===== src/rtl/reaction_pkg.sv =====
// rtl/reaction_pkg.sv - shared state encoding and LFSR constants for the reaction round controller
package reaction_pkg;

    typedef enum logic [2:0] {
        ST_IDLE,
        ST_ARM,
        ST_WAIT,
        ST_HIT,
        ST_OVER
    } state_t;

    localparam int unsigned LFSR_W = 16;
    // Taps 16,14,13,11 expressed as bit positions 15,13,12,10
    localparam logic [LFSR_W-1:0] LFSR_TAPS = 16'hB400;
    localparam logic [LFSR_W-1:0] DEFAULT_SEED = 16'hACE1;

    function automatic logic [LFSR_W-1:0] lfsr_next(input logic [LFSR_W-1:0] s);
        return {s[LFSR_W-2:0], ^(s & LFSR_TAPS)};
    endfunction

endpackage


===== src/rtl/round_timer.sv =====
// rtl/round_timer.sv - per-round tick prescaler and seconds down-counter with timeout strobe
module round_timer #(
    parameter int unsigned TICKS_PER_SEC = 50000000,
    parameter int unsigned ROUND_SECS    = 5
) (
    input  logic       clk,
    input  logic       resetn,
    input  logic       load,
    input  logic       enable,
    output logic [5:0] secs_left,
    output logic       timeout
);

    localparam int unsigned TICK_W = (TICKS_PER_SEC > 1) ? $clog2(TICKS_PER_SEC) : 1;
    localparam logic [TICK_W-1:0] TICK_MAX = TICK_W'(TICKS_PER_SEC - 1);

    logic [TICK_W-1:0] tick_q, tick_d;
    logic [5:0]        secs_q, secs_d;

    always_comb begin
        tick_d  = tick_q;
        secs_d  = secs_q;
        timeout = 1'b0;
        if (load) begin
            tick_d = '0;
            secs_d = 6'(ROUND_SECS);
        end else if (enable) begin
            if (tick_q == TICK_MAX) begin
                tick_d  = '0;
                timeout = (secs_q == 6'd1);
                if (secs_q != 6'd0) begin
                    secs_d = secs_q - 6'd1;
                end
            end else begin
                tick_d = tick_q + TICK_W'(1);
            end
        end
    end

    always_ff @(posedge clk or negedge resetn) begin
        if (!resetn) begin
            tick_q <= '0;
            secs_q <= '0;
        end else begin
            tick_q <= tick_d;
            secs_q <= secs_d;
        end
    end

    assign secs_left = secs_q;

endmodule


===== src/rtl/reaction_round_ctrl.sv =====
// rtl/reaction_round_ctrl.sv - reaction minigame round FSM, target LFSR and score
// Optional REACTION_LIVES_EN adds a 2-bit lives output; a game ends only when lives reach zero.
module reaction_round_ctrl
    import reaction_pkg::*;
#(
    parameter int unsigned       NUM_BUTTONS   = 4,
    parameter int unsigned       TICKS_PER_SEC = 50000000,
    parameter int unsigned       ROUND_SECS    = 5,
    parameter int unsigned       SCORE_W       = 7,
    parameter logic [LFSR_W-1:0] LFSR_SEED     = DEFAULT_SEED
) (
    input  logic                   clk,
    input  logic                   resetn,
    input  logic                   start,
    input  logic [NUM_BUTTONS-1:0] buttons,
    output logic [NUM_BUTTONS-1:0] target,
    output logic [5:0]             secs_left,
    output logic [SCORE_W-1:0]     score,
    output logic                   hit,
    output logic                   miss,
    output logic                   game_over,
    output logic                   busy
`ifdef REACTION_LIVES_EN
    ,
    output logic [1:0]             lives
`endif
);

`ifdef REACTION_LIVES_EN
    localparam logic [1:0] LIVES_INIT = 2'd3;
    logic [1:0] lives_q, lives_d;
`endif

    state_t                   state_q, state_d;
    logic [LFSR_W-1:0]        lfsr_q, lfsr_d;
    logic [NUM_BUTTONS-1:0]   prev_q, rise, pick;
    logic [NUM_BUTTONS-1:0]   target_q, target_d;
    logic [SCORE_W-1:0]       score_q, score_d;
    logic                     hit_q, hit_d, miss_q, miss_d;
    logic                     over_q, over_d, busy_q, busy_d;
    logic                     timer_load, timer_en, timeout;
    logic [4:0]               idx;

    assign rise   = buttons & ~prev_q;
    assign lfsr_d = lfsr_next(lfsr_q);

    // Single conditional subtract; indices still past the button count give an all-zero pick
    always_comb begin
        idx = {1'b0, lfsr_q[3:0]};
        if (idx >= 5'(NUM_BUTTONS)) begin
            idx = idx - 5'(NUM_BUTTONS);
        end
        pick = {{(NUM_BUTTONS-1){1'b0}}, 1'b1} << idx;
    end

    // Any press this cycle freezes the countdown, so a hit on the final tick beats the timeout
    assign timer_en = (state_q == ST_WAIT) && (rise == '0);

    always_comb begin
        state_d    = state_q;
        target_d   = target_q;
        score_d    = score_q;
        hit_d      = 1'b0;
        miss_d     = 1'b0;
        timer_load = 1'b0;
`ifdef REACTION_LIVES_EN
        lives_d    = lives_q;
`endif
        case (state_q)
            ST_IDLE, ST_OVER: begin
                if (start) begin
                    state_d = ST_ARM;
                    score_d = '0;
`ifdef REACTION_LIVES_EN
                    lives_d = LIVES_INIT;
`endif
                end
            end
            ST_ARM: begin
                if (buttons == '0) begin
                    target_d   = pick;
                    timer_load = 1'b1;
                    state_d    = ST_WAIT;
                end
            end
            ST_WAIT: begin
                if ((rise != '0) || timeout) begin
                    target_d = '0;
                    if ((rise != '0) && (rise == target_q)) begin
                        hit_d   = 1'b1;
                        state_d = ST_HIT;
                        if (score_q != '1) begin
                            score_d = score_q + SCORE_W'(1);
                        end
                    end else begin
                        miss_d = 1'b1;
`ifdef REACTION_LIVES_EN
                        if (lives_q <= 2'd1) begin
                            lives_d = 2'd0;
                            state_d = ST_OVER;
                        end else begin
                            lives_d = lives_q - 2'd1;
                            state_d = ST_ARM;
                        end
`else
                        state_d = ST_OVER;
`endif
                    end
                end
            end
            ST_HIT:  state_d = ST_ARM;
            default: state_d = ST_IDLE;
        endcase
        over_d = (state_d == ST_OVER);
        busy_d = (state_d == ST_ARM) || (state_d == ST_WAIT) || (state_d == ST_HIT);
    end

    always_ff @(posedge clk or negedge resetn) begin
        if (!resetn) begin
            state_q  <= ST_IDLE;
            lfsr_q   <= LFSR_SEED;
            prev_q   <= '0;
            target_q <= '0;
            score_q  <= '0;
            hit_q    <= 1'b0;
            miss_q   <= 1'b0;
            over_q   <= 1'b0;
            busy_q   <= 1'b0;
`ifdef REACTION_LIVES_EN
            lives_q  <= LIVES_INIT;
`endif
        end else begin
            state_q  <= state_d;
            lfsr_q   <= lfsr_d;
            prev_q   <= buttons;
            target_q <= target_d;
            score_q  <= score_d;
            hit_q    <= hit_d;
            miss_q   <= miss_d;
            over_q   <= over_d;
            busy_q   <= busy_d;
`ifdef REACTION_LIVES_EN
            lives_q  <= lives_d;
`endif
        end
    end

    round_timer #(
        .TICKS_PER_SEC(TICKS_PER_SEC),
        .ROUND_SECS   (ROUND_SECS)
    ) u_round_timer (
        .clk      (clk),
        .resetn   (resetn),
        .load     (timer_load),
        .enable   (timer_en),
        .secs_left(secs_left),
        .timeout  (timeout)
    );

    assign target    = target_q;
    assign score     = score_q;
    assign hit       = hit_q;
    assign miss      = miss_q;
    assign game_over = over_q;
    assign busy      = busy_q;
`ifdef REACTION_LIVES_EN
    assign lives     = lives_q;
`endif

endmodule


===== config.mk =====
export PLATFORM = ihp-sg13g2
export DESIGN_NAME = reaction_round_ctrl
export DESIGN_NICKNAME = d
export VERILOG_FILES = /design/src/rtl/reaction_pkg.sv /design/src/rtl/round_timer.sv /design/src/rtl/reaction_round_ctrl.sv
export SDC_FILE = /design/constraint.sdc
export NUM_CORES = 1
export LEC_CHECK = 0
export ABC_AREA = 1
export BUFFER_PORTS_ARGS = -buffer_cell sg13g2_buf_2
export CAP_MARGIN = 5
export CORE_UTILIZATION = 30
export CTS_BUF_LIST = sg13g2_buf_2 sg13g2_buf_4 sg13g2_buf_8
export CTS_CLUSTER_SIZE = 4
export DETAILED_ROUTE_END_ITERATION = 6
export PLACE_DENSITY_LB_ADDON = 0.05
export SYNTH_ARGS = -nofsm -noshare
export SYNTH_HDL_FRONTEND = slang
export SYNTH_SLANG_ARGS = --single-unit

===== constraint.sdc =====
create_clock -name clk -period 3.9 [get_ports clk]
set_input_delay 0.195 -clock clk [delete_from_list [all_inputs] [get_ports clk]]
set_output_delay 0.195 -clock clk [all_outputs]
set_load 0.05 [all_outputs]

===== ihp-sg13g2_excerpts/config.mk =====
# From ihp-sg13g2/config.mk (excerpt)
# A value set with ?= is a default, which the design's own settings replace.
export DONT_USE_CELLS += \
sg13g2_lgcp_1 \
sg13g2_sighold \
sg13g2_slgcp_1 \
sg13g2_dfrbp_2
export CORE_MARGIN ?= 17.5
export PLACE_DENSITY ?= 0.65
export MIN_ROUTING_LAYER    ?= Metal2
export MAX_ROUTING_LAYER    ?= Metal5

===== ihp-sg13g2_excerpts/tech.lef =====
# From ihp-sg13g2/lef/sg13g2_tech.lef (excerpt)
LAYER Metal1
  TYPE ROUTING ;
  DIRECTION HORIZONTAL ;
  PITCH 0.42 ;
  WIDTH 0.16 ;
END Metal1
LAYER Metal2
  TYPE ROUTING ;
  DIRECTION VERTICAL ;
  PITCH 0.48 ;
  WIDTH 0.20 ;
END Metal2
LAYER Metal3
  TYPE ROUTING ;
  DIRECTION HORIZONTAL ;
  PITCH 0.42 ;
  WIDTH 0.20 ;
END Metal3
LAYER Metal4
  TYPE ROUTING ;
  DIRECTION VERTICAL ;
  PITCH 0.48 ;
  WIDTH 0.20 ;
END Metal4
LAYER Metal5
  TYPE ROUTING ;
  DIRECTION HORIZONTAL ;
  PITCH 0.42 ;
  WIDTH 0.20 ;
END Metal5
# From ihp-sg13g2/lef/sg13g2_stdcell.lef (excerpt)
SITE CoreSite
  CLASS CORE ;
  SIZE 0.48 BY 3.78 ;
END CoreSite

===== ihp-sg13g2_excerpts/setRC.tcl =====
# From ihp-sg13g2/setRC.tcl (excerpt)
# kohm/um and pF/um, for estimates until the routed wires are extracted.
set_layer_rc -layer Metal2 -resistance 2.53519E-03 -capacitance 1.69121E-04
set_layer_rc -layer Metal3 -resistance 1.54329E-03 -capacitance 1.82832E-04
set_layer_rc -layer Metal4 -resistance 6.31424E-04 -capacitance 1.66454E-04
set_layer_rc -layer Metal5 -resistance 6.84051E-04 -capacitance 8.57431E-05
set_wire_rc -signal -resistance 2.07259E-03 -capacitance 1.73072E-04
set_wire_rc -clock -resistance 2.48603E-03 -capacitance 1.44812E-04

===== ihp-sg13g2_excerpts/cells.lib =====
/* Excerpt of the cell library that the flow read, with its values unchanged. Cells: for some kinds
   of gate, the type with the most instances after synthesis of the first run. Some cells of the
   worst setup path after layout of the first run are included. Delay tables are given for some arcs
   of that path, cut to the rows and columns near its slews and loads. The other tables are samples,
   cut to their first index points. Everything else is left out. */
/* ihp-sg13g2/lib/sg13g2_stdcell_typ_1p20V_25C.lib */
library (sg13g2_stdcell_typ_1p20V_25C) {
  delay_model : table_lookup;
  capacitive_load_unit (1,pf);
  leakage_power_unit : "1pW";
  time_unit : "1ns";
  voltage_unit : "1V";
  input_threshold_pct_fall : 50;
  input_threshold_pct_rise : 50;
  nom_temperature : 25;
  nom_voltage : 1.2;
  output_threshold_pct_fall : 50;
  output_threshold_pct_rise : 50;
  slew_lower_threshold_pct_fall : 20;
  slew_lower_threshold_pct_rise : 20;
  slew_upper_threshold_pct_fall : 80;
  slew_upper_threshold_pct_rise : 80;
  operating_conditions (sg13g2_stdcell_typ_1p20V_25C) {
    process : 1;
    temperature : 25;
    voltage : 1.2;
  }
  power_lut_template (POWER_7x7ds1) {
    variable_1 : input_transition_time;
    variable_2 : total_output_net_capacitance;
  }
  lu_table_template (TIMING_DELAY_7x7ds1) {
    variable_1 : input_net_transition;
    variable_2 : total_output_net_capacitance;
  }
  power_lut_template (passive_POWER_7x1ds1) {
    variable_1 : input_transition_time;
  }
  cell (sg13g2_a21oi_2) {
    area : 14.5152;
    pin (Y) {
      direction : "output";
      function : "!((A1*A2)+B1)";
      timing () {
        related_pin : "A1";
        timing_sense : negative_unate;
        timing_type : combinational;
        cell_rise (TIMING_DELAY_7x7ds1) {
          index_1 ("0.174, 0.3294, 0.6408");
          index_2 ("0.001, 0.0468");
          values ( \
            "0.0802396, 0.238021", \
            "0.0951889, 0.285704", \
            "0.110399, 0.361723" \
          );
        }
      }
    }
    pin (A1) {
      direction : "input";
      capacitance : 0.00581304;
      rise_capacitance : 0.00575811;
      fall_capacitance : 0.00586796;
    }
    pin (A2) {
      direction : "input";
      capacitance : 0.00608028;
      rise_capacitance : 0.00617136;
      fall_capacitance : 0.0059892;
    }
    pin (B1) {
      direction : "input";
      capacitance : 0.00564011;
      rise_capacitance : 0.00578165;
      fall_capacitance : 0.00549856;
    }
  }
  cell (sg13g2_dfrbpq_1) {
    area : 48.9888;
    cell_leakage_power : 510.516;
    pin (Q) {
      direction : "output";
      function : "IQ";
    }
    pin (CLK) {
      direction : "input";
      capacitance : 0.00276968;
      rise_capacitance : 0.00296935;
      fall_capacitance : 0.00253673;
      internal_power () {
        rise_power (passive_POWER_7x1ds1) {
          index_1 ("0.0186, 0.0966");
          values ( \
            "0.0110468, 0.0106605" \
          );
        }
      }
    }
    pin (D) {
      direction : "input";
      capacitance : 0.00141962;
      rise_capacitance : 0.00140953;
      fall_capacitance : 0.00142972;
    }
    pin (RESET_B) {
      direction : "input";
      capacitance : 0.00508666;
      rise_capacitance : 0.00509659;
      fall_capacitance : 0.00507838;
    }
    ff (IQ,IQN) {
      clear : "RESET_B'";
      clocked_on : "CLK";
      next_state : "D";
    }
  }
  cell (sg13g2_dlygate4sd3_1) {
    area : 16.3296;
    pin (X) {
      direction : "output";
      function : "A";
      timing () {
        related_pin : "A";
        timing_sense : positive_unate;
        timing_type : combinational;
        cell_fall (TIMING_DELAY_7x7ds1) {
          index_1 ("0.0186, 0.0966");
          index_2 ("0.001, 0.0234");
          values ( \
            "0.35893, 0.437052", \
            "0.402075, 0.480173" \
          );
        }
      }
    }
    pin (A) {
      direction : "input";
      capacitance : 0.00150175;
      rise_capacitance : 0.00148316;
      fall_capacitance : 0.00152035;
    }
  }
  cell (sg13g2_inv_1) {
    area : 5.4432;
    cell_leakage_power : 63.0032;
    pin (Y) {
      direction : "output";
      function : "!(A)";
      internal_power () {
        related_pin : "A";
        rise_power (POWER_7x7ds1) {
          index_1 ("0.0186, 0.0966");
          index_2 ("0.001, 0.0234, 0.039");
          values ( \
            "0.00151837, 0.00195253, 0.00194656", \
            "0.00151792, 0.00171085, 0.00178751" \
          );
        }
      }
    }
    pin (A) {
      direction : "input";
      capacitance : 0.00286745;
      rise_capacitance : 0.0029192;
      fall_capacitance : 0.00281571;
    }
  }
  cell (sg13g2_nand2_1) {
    area : 7.2576;
    cell_leakage_power : 81.2456;
    pin (Y) {
      direction : "output";
      function : "!(A*B)";
    }
    pin (A) {
      direction : "input";
      capacitance : 0.00288593;
      rise_capacitance : 0.00292764;
      fall_capacitance : 0.00284422;
    }
    pin (B) {
      direction : "input";
      capacitance : 0.00297812;
      rise_capacitance : 0.00309603;
      fall_capacitance : 0.0028602;
    }
  }
  cell (sg13g2_nand3_1) {
    area : 9.072;
    pin (Y) {
      direction : "output";
      function : "!(A*B*C)";
      timing () {
        related_pin : "A";
        timing_sense : negative_unate;
        timing_type : combinational;
        cell_fall (TIMING_DELAY_7x7ds1) {
          index_1 ("0.0186, 0.0966, 0.174");
          index_2 ("0.001, 0.0234, 0.039, 0.0648");
          values ( \
            "0.0439296, 0.180243, 0.273306, 0.426913", \
            "0.0694206, 0.217081, 0.310674, 0.464647", \
            "0.0856332, 0.252329, 0.347774, 0.502035" \
          );
        }
      }
    }
    pin (A) {
      direction : "input";
      capacitance : 0.00287977;
      rise_capacitance : 0.00291574;
      fall_capacitance : 0.0028438;
    }
    pin (B) {
      direction : "input";
      capacitance : 0.00300949;
      rise_capacitance : 0.00311491;
      fall_capacitance : 0.00290407;
    }
    pin (C) {
      direction : "input";
      capacitance : 0.00297917;
      rise_capacitance : 0.00310025;
      fall_capacitance : 0.00285809;
    }
  }
  cell (sg13g2_nor2_1) {
    area : 7.2576;
    cell_leakage_power : 82.9235;
    pin (Y) {
      direction : "output";
      function : "!(A+B)";
      timing () {
        related_pin : "A";
        timing_sense : negative_unate;
        timing_type : combinational;
        cell_rise (TIMING_DELAY_7x7ds1) {
          index_1 ("0.0186, 0.0966");
          index_2 ("0.001, 0.0234, 0.039");
          values ( \
            "0.0419479, 0.172917, 0.262696", \
            "0.0656106, 0.20404, 0.294121" \
          );
        }
      }
      timing () {
        related_pin : "B";
        timing_sense : negative_unate;
        timing_type : combinational;
        cell_rise (TIMING_DELAY_7x7ds1) {
          index_1 ("0.0186, 0.0966");
          index_2 ("0.001, 0.0234");
          values ( \
            "0.0354437, 0.167884", \
            "0.0583183, 0.203188" \
          );
        }
        cell_fall (TIMING_DELAY_7x7ds1) {
          index_1 ("0.0186, 0.0966");
          index_2 ("0.001, 0.0234");
          values ( \
            "0.0219387, 0.0737406", \
            "0.0431965, 0.119781" \
          );
        }
      }
    }
    pin (A) {
      direction : "input";
      capacitance : 0.00304068;
      rise_capacitance : 0.00301218;
      fall_capacitance : 0.00306918;
    }
    pin (B) {
      direction : "input";
      capacitance : 0.00291906;
      rise_capacitance : 0.00299277;
      fall_capacitance : 0.00284534;
    }
  }
}

**After elaboration in Yosys (flattened, before gate mapping)**

Index checks and enable logic that the tools add are counted.

- Register bits: 70
- Bits of input ports: 7

- Add/sub/neg operators: 4
- $lt $le $gt $ge: 1
- Equal/unequal tests: 17
- Shifts and indexed selects: 1
- Mux-type cells: 32
- Bitwise logic cells: 2
- Reduce and logical (&&, ||, !) cells: 20

Operators with widths:

| kind | count |
|---|---|
| $mux 26 | 3 |
| $mux 7 | 4 |
| $add 26x1->26 const B | 1 |
| $eq 26x26->1 const B | 1 |
| $mux 6 | 4 |
| $reduce_xor 16->1 | 1 |
| $pmux 7 s2 | 1 |
| $eq 3x2->1 const B | 4 |
| $mux 3 | 4 |
| $pmux 3 s4 | 1 |
| $mux 1 | 11 |
| $reduce_bool 2->1 | 5 |
| $logic_not 4->1 | 2 |
| $mux 4 | 2 |
| $pmux 4 s2 | 1 |
| $add 7x1->7 const B | 1 |
| $ne 7x7->1 const B | 1 |
| $eq 3x1->1 const B | 2 |
| $eq 3x3->1 const B | 2 |
| $eq 6x1->1 const B | 1 |
| $ne 2x1->1 const B | 3 |
| $reduce_and 3->1 | 2 |
| $reduce_bool 6->1 | 1 |
| $sub 6x1->6 const B | 1 |
| other kinds (14) | 18 |

**Longest topological paths before layout**

Gate-level depths: netlist of the first run.

- Depth after elaboration: 12
- Depth in mapped cells: 14
- Gate-level depth less buffers: 14

**Modules after synthesis**

Synthesis of the first run repeated with hierarchy kept, for this count alone.

- Cell total of the unflattened synthesis: 377
- Area, all modules: 5934.9 um^2

By module, submodules not included:

| module | instances | cells an instance | area each (um^2) |
|---|---|---|---|
| round_timer | 1 | 209 | 3010.1 |
| reaction_round_ctrl | 1 | 168 | 2924.8 |

**Least setup slack after synthesis of the first run**

No wires, ideal clock.

- Path kind: reg2reg
- From: register game_over (netlist name)
- To: register u_round_timer.tick_q[23]
- Setup time: 120 ps
- Arrival: 1610 ps
- Data required time: 3780 ps
- Setup slack: 2170 ps
- Stages on the path, launching flop included: 14
- Path buffers: 0
- Cell sequence: dfrbpq_1 > nor2_1 > nand4_1 > a21oi_2 > nand3_1 > nor2b_2 > nand2_1 > nor2_2 > nand3_1 > nor2_2 > nand2_1 > nor3_1 > nor2_1 > nor2_1

RTL lines:

| item | RTL line | text |
|---|---|---|
| to (signal assigned) | round_timer.sv:45 | `tick_q <= tick_d;` |
| to (decl) | round_timer.sv:17 | `logic [TICK_W-1:0] tick_q, tick_d;` |

**Final worst setup path of the first run**

- From: input buttons[2]
- To: register u_round_timer.tick_q[22]

- Cells in the longest elaborated chain, start to end: 4
- Elaborated cells on any way between the ends: 8

Ends and longest elaborated chain:

| item | RTL line | text |
|---|---|---|
| from (decl) | reaction_round_ctrl.sv:15 | `input logic [NUM_BUTTONS-1:0] buttons,` |
| $logic_not 4->1 / $and 4x4->4 (equally long branches) | reaction_round_ctrl.sv:80, reaction_round_ctrl.sv:44 |  |
| $mux 1 / $logic_not 4->1 (equally long branches) | reaction_round_ctrl.sv:80, reaction_round_ctrl.sv:57 |  |
| $mux 1 / $logic_and 1x1->1 (equally long branches) | reaction_round_ctrl.sv:69, reaction_round_ctrl.sv:57 |  |
| $mux 26 / $reduce_bool 2->1 (equally long branches) | -- |  |

Several ways; a longest one is shown, not always the timed one.
A chain may end at the register's enable or synchronous reset.

**Cells and area after synthesis of the first run, for the excerpt's cell types**

Cells by type:

| library cell | count | area of all instances (um^2) |
|---|---|---|
| dfrbpq_1 | 69 | 3380.2 |
| inv_1 | 64 | 348.4 |
| nor2_1 | 43 | 312.1 |
| nand2_1 | 31 | 225.0 |
| nand3_1 | 22 | 199.6 |
| a21oi_2 | 1 | 14.5 |
| types not in the excerpt (16) | 113 | 1112.2 |
| total | 343 | 5591.9 |

**Cell delays on the worst setup path of the routed design of the first run**

Loads are pin plus wire capacitance. Wire resistance can move a delay away from a plain table lookup.

- Path kind: in2reg
- Input arrival: 0.1950 ns

Arc by arc:

| library cell | timing arc | edge in and out | input wire delay (ns) | slew at the input (ns) | fanout | output load (pF) | arc delay (ns) |
|---|---|---|---|---|---|---|---|
| dlygate4sd3_1 | A to X | fall to fall | 0.0000 | 0.0000 | 1 | 0.0033 | 0.3567 |
| buf_2 | A to X | fall to fall | 0.0000 | 0.0378 | 3 | 0.0116 | 0.0842 |
| nor2_1 | A to Y | fall to rise | 0.0001 | 0.0305 | 2 | 0.0089 | 0.0923 |
| nand4_1 | C to Y | rise to fall | 0.0001 | 0.0898 | 8 | 0.0439 | 0.4450 |
| a21oi_2 | A1 to Y | fall to rise | 0.0011 | 0.4946 | 3 | 0.0133 | 0.1630 |
| nand3_1 | A to Y | rise to fall | 0.0002 | 0.1218 | 3 | 0.0127 | 0.1549 |
| nor2b_2 | A to Y | fall to rise | 0.0001 | 0.1357 | 3 | 0.0113 | 0.0931 |
| nand2_1 | A to Y | rise to fall | 0.0001 | 0.0796 | 2 | 0.0097 | 0.0902 |
| nor2_2 | B to Y | fall to rise | 0.0000 | 0.0737 | 4 | 0.0147 | 0.0932 |
| nand3_1 | A to Y | rise to fall | 0.0002 | 0.0832 | 5 | 0.0281 | 0.2386 |
| nor2_2 | B to Y | fall to rise | 0.0005 | 0.2472 | 3 | 0.0112 | 0.1205 |
| nand2_1 | A to Y | rise to fall | 0.0001 | 0.0981 | 2 | 0.0074 | 0.0856 |
| nor2_1 | B to Y | fall to rise | 0.0000 | 0.0646 | 2 | 0.0077 | 0.0910 |
| nor2_1 | B to Y | rise to fall | 0.0001 | 0.0857 | 1 | 0.0041 | 0.0504 |
| nor2_1 | A to Y | fall to rise | 0.0000 | 0.0336 | 1 | 0.0023 | 0.0542 |

- Arrival: 2.4105 ns
- Data required time: 4.1123 ns
- Setup slack: 1.7018 ns

==> reports/results.txt, run 1 <==
Outcome: finished, violations left
Failing checks: max-fanout violations
DRC viols: 0
Power, Total: 1730 uW
Post-CTS Resized: 0
Final Non-Filler Cells: 413
Pwr Density: 268 nW/um^2
Sequential share of the synthesized area: 60.4%
Sequential Area: 3380 um^2
Wire length per cell: 22.8 um
Routability cong.: 0.453
Clk_skew: 6.87 ps
CP most frequent cell: nor2_1
Cell Rows: 35
Die Span X: 172 um
Syn Area/Cell: 16.3 um^2
CP Cell Sequence: dlygate4sd3_1 -> buf_2 -> nor2_1 -> nand4_1 -> a21oi_2 -> nand3_1 -> nor2b_2 -> nand2_1 -> nor2_2 -> nand3_1 -> nor2_2 -> nand2_1 -> nor2_1 -> nor2_1 -> nor2_1
CP Max Fanout: 8
IO Count: 28
Area occupied by multi-input gates: 1830 um^2
Die area: 29,400 um^2
Fmax: 455 MHz
HPWL after DPL: 7060 um
Post-synth cell types: 22
Fillcell total: 1,186
Synth Register Bits: 69
Die height: 172 um
Final Hold Vio Count: 0
CP arrival: 2410 ps
Crit start category: input pin
Vias in the first global route: 2,566
Clock period minus final worst setup slack: 2200 ps
Num CTS Buffers: 17
Slew margin rel.: 80.3%
Crit path max-delay cell type: nand4_1
DR vias: 2,393
Antenna violations before repair: 0
GR Util All Layers: 4.71%
Longest Clk Path Bufs: 2
Area grow syn2layout: 15.1%
Post-Syn Area: 5590 um^2
Peak VDD IR: 11.5 mV
CTS tree: done
Starting Density: 31.1%
Leading cell types by total area after synthesis: dfrbpq_1 (60%), inv_1 (6.2%), nor2_1 (5.6%)
First-pass GRT wire length: 15,500 um
ANT nets after route: 0
Max Slew Vio Count: 0
Kind of critical path: input pin to flop
Yosys top cell area share: 60.4%
Setup TNS: 0 ps
Clock sinks: 69
Syn. warnings: 1
Final Util: 35.8%
Setup Viol. Count Final: 0
Layout cell share with drive strength beyond 1: 11.9%
RSZ-0062 raised after global routing: no
Placed cell count: 381
Total gr overflow: 0
H-tree depth: 4
Max-cap violations: 0
Later-pin clock latency in the skew report: 340 ps
Max-fanout violation count: 1
ANT cells: 0
Critical Path Max Stage Delay: 440 ps
N_taps: 0
Post-synth top area cell: dfrbpq_1
Core ar.: 18,000 um^2
1st-pass router iterations: 4
Root Buffer: buf_4
Type of the most critical hold path: input pin to flop
Crit. End Element: flop
Detailed Route WL: 9440 um
Post-layout net count: 411
Worst path required time: 4110 ps
Static leakage: 0.741 uW
1st-iter DRT viols: 74
Tcrit/Tclk final: 56.4%
Syn Nets: 350
PortBufs: 27
CTS clk-pin slew, worst paths: 30 ps
Cells after Synth: 343
Vias per inst: 5.79
Least-Margin Pin Slew: 495 ps
Largest net degree at the start of global routing: 17
## worst paths after layout
kind / startpoint / to / slack [ps] / depth (start not counted)
min: start / game_over / 90 / 4
max reg2reg: state_q[0] / u_round_timer.tick_q[22] / 1780 / 14
max: buttons[2] / u_round_timer.tick_q[22] / 1700 / 15
max in group asynchronous: resetn / prev_q[1] / 2970 / 4
min reg2reg: lfsr_q[5] / lfsr_q[6] / 190 / 0
min in group asynchronous: resetn / u_round_timer.tick_q[21] / 100 / 1
## cells in the final DEF (no fill, tap or decap)
cell type	count
a21oi_1	25
nand4_1	10
nor4_1	4
dfrbpq_1	69
buf_8	16
and2_1	1
nand2_1	31
nor2b_1	6
buf_4	1
nor2b_2	1
a21o_1	2
nand3_1	22
xnor2_1	7
nor3_1	30
o21ai_1	13
nor2_1	43
buf_2	27
dlygate4sd3_1	4
a22oi_1	2
inv_1	75
a21oi_2	1
nor3_2	1
xor2_1	1
nand2b_1	4
buf_1	15
nor2_2	2
## synth_stat cells
master / count
buf_1: 4
and2_1: 1
a21oi_2: 1
a22oi_1: 2
a21oi_1: 25
nand4_1: 10
nor3_2: 1
xor2_1: 1
inv_1: 64
nand2b_1: 4
dfrbpq_1: 69
nand3_1: 22
nand2_1: 31
xnor2_1: 7
a21o_1: 2
nor2b_1: 6
nor3_1: 30
nor4_1: 4
nor2b_2: 1
nor2_2: 2
o21ai_1: 13
nor2_1: 43
## kinds of logic (layout without fill, tap and decap cells)
| group | after synthesis | in the layout | synth area share, % |
|---|---|---|---|
| xor+xnor | 8 | 8 | 2.08 |
| flops | 69 | 69 | 60.4 |
| buf+inv | 68 | 138 | 6.75 |
| compound gates | 43 | 43 | 7.27 |
| simple gates | 155 | 155 | 23.5 |
## area by class of cell
cell class / instances / share of cell area, %
flip-flops and latches: 69 / 52.5
clock buffers: 17 / 6.09
clock inverters: 11 / 0.931
inverters: 64 / 5.41
multi-input cells: 206 / 28.5
repair buffers: 46 / 6.51
## routing by layer
metal / track usage, % / vias to the layer above / wire length (um)
Metal3: 7.93 / 19 / 4380
Metal5: 0 / - / 0
Metal2: 11.2 / 1069 / 5000
Metal4: 0 / 0 / 52
Metal1: - / 1305 / -
## where the power goes
group / internal [uW] / total, uW / switching [uW]
clock network: 317 / 526 / 208
logic: 52.3 / 169 / 117
registers: 1010 / 1030 / 22.3
## sequential cells by signal (all words and copies together) (netlist names), 2 cells and up
register,cells
target,4
prev_q,4
state_q,2
lfsr_q,16
score,7
u_round_timer.secs_left,6
u_round_timer.tick_q,26
## repair_timing
item                       in CTS  in global routing
hold endpoints to repair        4                  0
hold buffers                    4                  0
setup endpoints to repair       0                  0
setup buffers                   0                  0
## per-stage QoR
stage / hold slack [ps] / area, um^2 / setup WS (ps)
global placement: 185 / 5920 / 1760
floorplan: 184 / 5590 / 2170
global route: 77.8 / 6430 / 1380
detailed placement: 186 / 5920 / 1670
CTS: 73.6 / 6430 / 1650
finish: 87.1 / 6430 / 1700
## worst max-delay path, delay by kind of cell
family                 cells  cell delay (ps)
AO/OA/AOI/OAI              1              160
AND/OR/NAND/NOR           12             1590
buffers and inverters      2              440
No activity file was read; power rests on OpenSTA's default activity.
==> inputs of run 2 (changes only) <==
==> constraint.sdc (replaced) <==
create_clock -name clk -period 1.9 [get_ports clk]
set_input_delay 0.095 -clock clk [delete_from_list [all_inputs] [get_ports clk]]
set_output_delay 0.095 -clock clk [all_outputs]
set_load 0.05 [all_outputs]
==> run 2 against run 1 <==
The run still ends with max-fanout violations unresolved. Sequential power up 100%. Combinational power grew 110%. Final cell count rose by 4.1%. Utilization is 1.0 points higher. Via count is 0.46% lower. Power is 110% higher. Largest cell class unchanged. Highest routed layer unchanged.
==> reports/results.txt, run 2 (synthesis results as in run 1) <==
Sequential share of power: 59.5% (was 59.7%)
Setup Viol. Count Final: 0 (unchanged)
Layout cell share with drive strength beyond 1: 13.5% (was 11.9%)
Largest Register: u_round_timer.tick_q (unchanged)
Max Slew Vio Count: 0 (unchanged)
1st-iter DRT viols: 54 (was 74)
Area after DPL: 5970 um^2 (was 5920 um^2)
Top Family by Delay on Critical Path: simple AND/OR/NAND/NOR gates (unchanged)
Cell Rows: 35 (unchanged)
Crit. End Element: flop (unchanged)
Flop2flop setup slack: 220 ps (was 1780 ps)
Die Span X: 172 um (unchanged)
Area grow syn2layout: 18.4% (was 15.1%)
Critical Path Max Stage Delay: 360 ps (was 440 ps)
Post-route cell area: 6620 um^2 (was 6430 um^2)
CP Max Fanout: 4 (was 8)
First-pass GRT wire length: 15,600 um (was 15,500 um)
N_taps: 0 (unchanged)
Num CTS Buffers: 17 (unchanged)
Root Buffer: buf_4 (unchanged)
Placed cell count: 389 (was 381)
Later-pin clock latency in the skew report: 330 ps (was 340 ps)
GR Util All Layers: 4.68% (was 4.71%)
Setup TNS: 0 ps (unchanged)
Core ar.: 18,000 um^2 (unchanged)
Fillcell total: 1,185 (was 1,186)
Die area: 29,400 um^2 (unchanged)
Vias per inst: 5.54 (was 5.79)
ANT cells: 0 (unchanged)
Clock sinks: 69 (unchanged)
Failing checks: max-fanout violations (unchanged)
RSZ-0062 raised after global routing: no (unchanged)
CTS clk-pin slew, worst paths: 30 ps (about the same)
Largest net degree at the start of global routing: 17 (unchanged)
Worst setup path end: u_round_timer.tick_q[23] (was u_round_timer.tick_q[22])
Pwr Density: 537 nW/um^2 (was 268 nW/um^2)
Reg-to-reg critical path startpoint: u_round_timer.tick_q[0] (was state_q[0])
PortBufs: 27 (unchanged)
Crit start category: input pin (unchanged)
Final Hold Vio Count: 0 (unchanged)
R2R cell count: 14 (unchanged)
Area occupied by multi-input gates: 1880 um^2 (was 1830 um^2)
Fmax: 589 MHz
Tcrit/Tclk final: 89.4%
H-tree depth: 4 (unchanged)
Detailed Route WL: 9600 um (was 9440 um)
Worst path depth: 15 (unchanged)
Antenna violations before repair: 0 (unchanged)
Peak VDD IR: 2.94 mV (was 11.5 mV)
Final Non-Filler Cells: 430 (was 413)
Kind of critical path: input pin to flop (unchanged)
Beginning of the critical path: buttons[3] (was buttons[2])
DRC viols: 0 (unchanged)
ANT nets after route: 0 (unchanged)
Commonest non-fill, non-tap cell in the layout: inv_1 (unchanged)
Comb pwr share: 10.1% (was 9.8%)
Internal power component: 2830 uW (was 1380 uW)
Post-layout net count: 428 (was 411)
Least-Margin Pin Slew: 253 ps (was 495 ps)
FF-to-FF End: u_round_timer.tick_q[23] (was u_round_timer.tick_q[22])
Worst path required time: 2120 ps (was 4110 ps)
Switching power total: 721 uW (was 347 uW)
Sequential Area: 3380 um^2 (unchanged)
Hold slack: 191 ps (was 87.1 ps)
Max reg flops: 26 (unchanged)
Power, Total: 3550 uW (was 1730 uW)
Max-cap violations: 0 (unchanged)
Commonest non-fill, non-tap cells in the layout: inv_1 (74), dfrbpq_1 (69), nor2_1 (40) (was inv_1 (75), dfrbpq_1 (69), nor2_1 (43))
Sw frac: 20.3% (was 20.1%)
CP most frequent cell: nand3_1 (was nor2_1)
Wire length per cell: 22.3 um (was 22.8 um)
Clk_skew: 8.02 ps (was 6.87 ps)
Total gr overflow: 0 (unchanged)
Type of the most critical hold path: flop to flop (was input pin to flop)
IO Count: 28 (unchanged)
Outcome: finished, violations left (unchanged)
CP arrival: 1910 ps (was 2410 ps)
HPWL after DPL: 7250 um (was 7060 um)
Die height: 172 um (unchanged)
Crit path max-delay cell type: dlygate4sd3_1 (was nand4_1)
CTS tree: done (unchanged)
Max-fanout violation count: 1 (unchanged)
DR vias: 2,382 (was 2,393)
CP Cell Sequence: dlygate4sd3_1 -> buf_2 -> nor2_1 -> nand4_1 -> a21oi_2 -> nand3_1 -> nor2b_2 -> nand2_2 -> nor2_2 -> nand3_1 -> buf_1 -> nor3_2 -> nand3_1 -> nand2_1 -> nor2_1 (was dlygate4sd3_1 -> buf_2 -> nor2_1 -> nand4_1 -> a21oi_2 -> nand3_1 -> nor2b_2 -> nand2_1 -> nor2_2 -> nand3_1 -> nor2_2 -> nand2_1 -> nor2_1 -> nor2_1 -> nor2_1)
Crit path buf inv count: 3 (was 2)
Slew margin rel.: 89.9% (was 80.3%)
Longest Clk Path Bufs: 2 (unchanged)
Routability cong.: 0.452 (was 0.453)
Starting Density: 31.1% (unchanged)
Static leakage: 0.730 uW (was 0.741 uW)
1st-pass router iterations: 6 (was 4)
Clock period minus final worst setup slack: 1700 ps
Vias in the first global route: 2,588 (was 2,566)
Clock Power Share: 30.4% (was 30.5%)
run 2: cell count changes in the layout (fill, tap and decap cells not counted), sizes merged:
cell and delta:
buf +15, dlygate4sd3 +2
run 2: per-stage QoR:
| stage | util, % | setup WS (ps) |
|---|---|---|
| finish | 36.8 | 201 |
| global route | 36.8 | 7.26 |
| CTS | 36.3 | 134 |
| detailed placement | 33.2 | 154 |
| global placement | 33.2 | 133 |
| floorplan | - | 170 |
run 2: worst min-delay path by stage:
stage / start / end / slack [ps] / cells past startpoint
final: lfsr_q[6] / lfsr_q[7] / 190 / 0
after global routing: lfsr_q[6] / lfsr_q[7] / 190 / 0
after CTS: lfsr_q[6] / lfsr_q[7] / 190 / 0
after detailed placement: lfsr_q[8] / lfsr_q[9] / 190 / 0
after global placement: lfsr_q[8] / lfsr_q[9] / 180 / 0
after floorplan: buttons[0] / prev_q[0] / 130 / 0
run 2: final cells by class:
type,count,area share [%]
sequential,69,51.1
timing repair buffer,63,8.50
clock buffer,17,5.92
inverter,64,5.29
multi-input combinational,206,28.3
clock inverter,11,0.904
run 2: power by group through the flow:
stage / combinational, uW / sequential, uW / clock [uW]
2_1_floorplan: 140 / 2220 / 0
6_report: 358 / 2110 / 1080
3_3_place_gp: 353 / 2130 / 0
3_5_place_dp: 353 / 2130 / 0
5_1_grt: 394 / 2120 / 1180
4_1_cts: 363 / 2110 / 1120
run 2: what timing repair did:
item                                   4_1_cts  5_1_grt
endpoints found under the hold margin        7        0
setup buffers                                0        7
setup endpoints to repair                    0       12
hold buffers                                 6        0
resized for setup                            0        8
run 2: per-layer routing:
metal	routed length, um	global-route usage, %	vias up
Metal5	0	0	-
Metal4	24	0	0
Metal3	4320	7.81	6
Metal2	5260	11.2	1042
Metal1	-	-	1334
==> inputs of run 3 (changes only) <==
--- a/config.mk
+++ b/config.mk
@@ -7,12 +7,13 @@
 export LEC_CHECK = 0
 export ABC_AREA = 1
 export BUFFER_PORTS_ARGS = -buffer_cell sg13g2_buf_2
-export CAP_MARGIN = 5
+export CAP_MARGIN = 15
 export CORE_UTILIZATION = 30
 export CTS_BUF_LIST = sg13g2_buf_2 sg13g2_buf_4 sg13g2_buf_8
 export CTS_CLUSTER_SIZE = 4
 export DETAILED_ROUTE_END_ITERATION = 6
 export PLACE_DENSITY_LB_ADDON = 0.05
+export RECOVER_POWER = 25
 export SYNTH_ARGS = -nofsm -noshare
 export SYNTH_HDL_FRONTEND = slang
 export SYNTH_SLANG_ARGS = --single-unit
==> run 3 against run 2 <==
The flow still finishes with violations (max-fanout violations). Flip-flop and latch count is the same. Largest cell class unchanged. Global-route usage unchanged. Worst setup slack lost 7.9 ps. Maximum frequency fell by 0.46%. Non-clock buffer count unchanged. Critical path depth stayed put. Via count stayed put. Sequential power hardly changed.
==> reports/results.txt, run 3 (synthesis results as in run 1) <==
Sequential Area: 3380 um^2 (unchanged)
ANT cells: 0 (unchanged)
Final setup margin: 193 ps (was 201 ps)
CP Cell Sequence: dlygate4sd3_1 -> buf_1 -> nor2_1 -> nand4_1 -> a21oi_2 -> nand3_1 -> nor2b_2 -> nand2_2 -> nor2_2 -> nand3_1 -> buf_1 -> nor3_2 -> nand3_1 -> nand2_1 -> nor2_1 (was dlygate4sd3_1 -> buf_2 -> nor2_1 -> nand4_1 -> a21oi_2 -> nand3_1 -> nor2b_2 -> nand2_2 -> nor2_2 -> nand3_1 -> buf_1 -> nor3_2 -> nand3_1 -> nand2_1 -> nor2_1)
Clock period minus final worst setup slack: 1710 ps (was 1700 ps)
First-pass GRT wire length: 15,600 um (unchanged)
Max Slew Vio Count: 0 (unchanged)
PortBufs: 27 (unchanged)
Die area: 29,400 um^2 (unchanged)
Max-fanout violation count: 1 (unchanged)
CP most frequent cell: nand3_1 (unchanged)
Core ar.: 18,000 um^2 (unchanged)
IO Count: 28 (unchanged)
Final Hold Vio Count: 0 (unchanged)
Later-pin clock latency in the skew report: 330 ps (about the same)
Peak VDD IR: 3.00 mV (was 2.94 mV)
Failing checks: max-fanout violations (unchanged)
Post-layout net count: 428 (unchanged)
Wire length per cell: 22.3 um (unchanged)
Outcome: finished, violations left (unchanged)
Tcrit/Tclk final: 89.8% (was 89.4%)
Antenna violations before repair: 0 (unchanged)
Cell Rows: 35 (unchanged)
CTS tree: done (unchanged)
Root Buffer: buf_4 (unchanged)
Total gr overflow: 0 (unchanged)
ANT nets after route: 0 (unchanged)
Fillcell total: 1,187 (was 1,185)
Crit path max-delay cell type: dlygate4sd3_1 (unchanged)
Kind of critical path: input pin to flop (unchanged)
DR vias: 2,382 (unchanged)
H-tree depth: 4 (unchanged)
Final Util: 36.8% (about the same)
Commonest non-fill, non-tap cells in the layout: inv_1 (74), dfrbpq_1 (69), nor2_1 (40) (unchanged)
Static leakage: 0.730 uW (about the same)
Max-cap violations: 0 (unchanged)
Area occupied by multi-input gates: 1880 um^2 (unchanged)
Power, Total: 3550 uW (about the same)
N_taps: 0 (unchanged)
Commonest non-fill, non-tap cell in the layout: inv_1 (unchanged)
Vias per inst: 5.54 (unchanged)
Place WS: 154 ps (unchanged)
Layout cell share with drive strength beyond 1: 12.3% (was 13.5%)
Routability cong.: 0.452 (unchanged)
CP arrival: 1920 ps (was 1910 ps)
Longest Clk Path Bufs: 2 (unchanged)
Largest Register: u_round_timer.tick_q (unchanged)
Max reg flops: 26 (unchanged)
Area grow syn2layout: 18.2% (was 18.4%)
Crit path buf inv count: 3 (unchanged)
CP Max Fanout: 4 (unchanged)
Worst path required time: 2120 ps (about the same)
RSZ-0062 raised after global routing: no (unchanged)
Fmax: 586 MHz (was 589 MHz)
Type of the most critical hold path: flop to flop (unchanged)
Pwr Density: 537 nW/um^2 (about the same)
Critical Path Max Stage Delay: 360 ps (about the same)
Clk_skew: 8.03 ps (was 8.02 ps)
Crit start category: input pin (unchanged)
Die height: 172 um (unchanged)
Least-Margin Pin Slew: 253 ps (about the same)
Die Span X: 172 um (unchanged)
Setup TNS: 0 ps (unchanged)
Starting Density: 31.1% (unchanged)
Vias in the first global route: 2,588 (unchanged)
GR Util All Layers: 4.68% (unchanged)
HPWL after DPL: 7250 um (unchanged)
Detailed Route WL: 9600 um (unchanged)
1st-iter DRT viols: 53 (was 54)
Post-route cell area: 6610 um^2 (was 6620 um^2)
1st-pass router iterations: 6 (unchanged)
Setup Viol. Count Final: 0 (unchanged)
DRC viols: 0 (unchanged)
Top Family by Delay on Critical Path: simple AND/OR/NAND/NOR gates (unchanged)
CTS clk-pin slew, worst paths: 30 ps (about the same)
Crit. End Element: flop (unchanged)
Area after DPL: 5970 um^2 (unchanged)
Num CTS Buffers: 17 (unchanged)
Clock sinks: 69 (unchanged)
Slew margin rel.: 89.9% (about the same)
Largest net degree at the start of global routing: 17 (unchanged)
-- run 3: per-layer routing --
metal	wire [um]	vias up	part of all wire, %	track usage [%]
Metal1	-	1334	-	-
Metal2	5260	1042	55	11.2
Metal3	4320	6	45	7.81
Metal4	24	0	0.25	0
Metal5	0	-	0	0
-- run 3: worst paths after layout --
path                            start                       end  slack (ps)  depth (start not counted)
min in group asynchronous      resetn                  score[3]         390                          2
max                        buttons[3]  u_round_timer.tick_q[23]         190                         15
max in group asynchronous      resetn                 target[1]         930                          4
min                         lfsr_q[6]                 lfsr_q[7]         190                          0
max reg2reg                state_q[0]  u_round_timer.tick_q[23]         220                         14
min reg2reg                 lfsr_q[6]                 lfsr_q[7]         190                          0
-- run 3: area by class of cell --
type | count | area share (%)
clock buffers | 17 | 5.93
clock inverters | 11 | 0.906
inverters | 64 | 5.30
multi-input cells | 206 | 28.4
flip-flops and latches | 69 | 51.1
repair buffers | 63 | 8.37
-- run 3: through the flow --
| stage | hold WS [ps] | std cells |
|---|---|---|
| after floorplan | 127 | 343 |
| after global placement | 184 | 389 |
| after detailed placement | 188 | 389 |
| after CTS | 191 | 423 |
| after global routing | 195 | 430 |
| final | 191 | 430 |
-- run 3: worst register-to-register path, stage delays in order (launching register included) --
cell	delay [ps]
dfrbpq_1	190
inv_1	50
nor2_2	60
nand4_1	150
a21oi_2	120
nand3_1	140
nor2b_2	100
nand2_2	70
nor2_2	80
nand3_1	160
buf_1	110
nor3_2	150
nand3_1	110
nand2_1	40
nor2_1	30
-- run 3: timing repair --
item	4_1_cts	5_1_grt
hold buffers	6	0
setup buffers	0	7
setup endpoints to repair	0	12
endpoints found under the hold margin	7	0
gates resized for setup	0	8
-- run 3: power by group --
| group | total (uW) | switching, uW | internal [uW] |
|---|---|---|---|
| clock | 1080 | 430 | 651 |
| combinational | 357 | 246 | 111 |
| sequential | 2110 | 44.6 | 2070 |
| total | 3550 | 720 | 2830 |
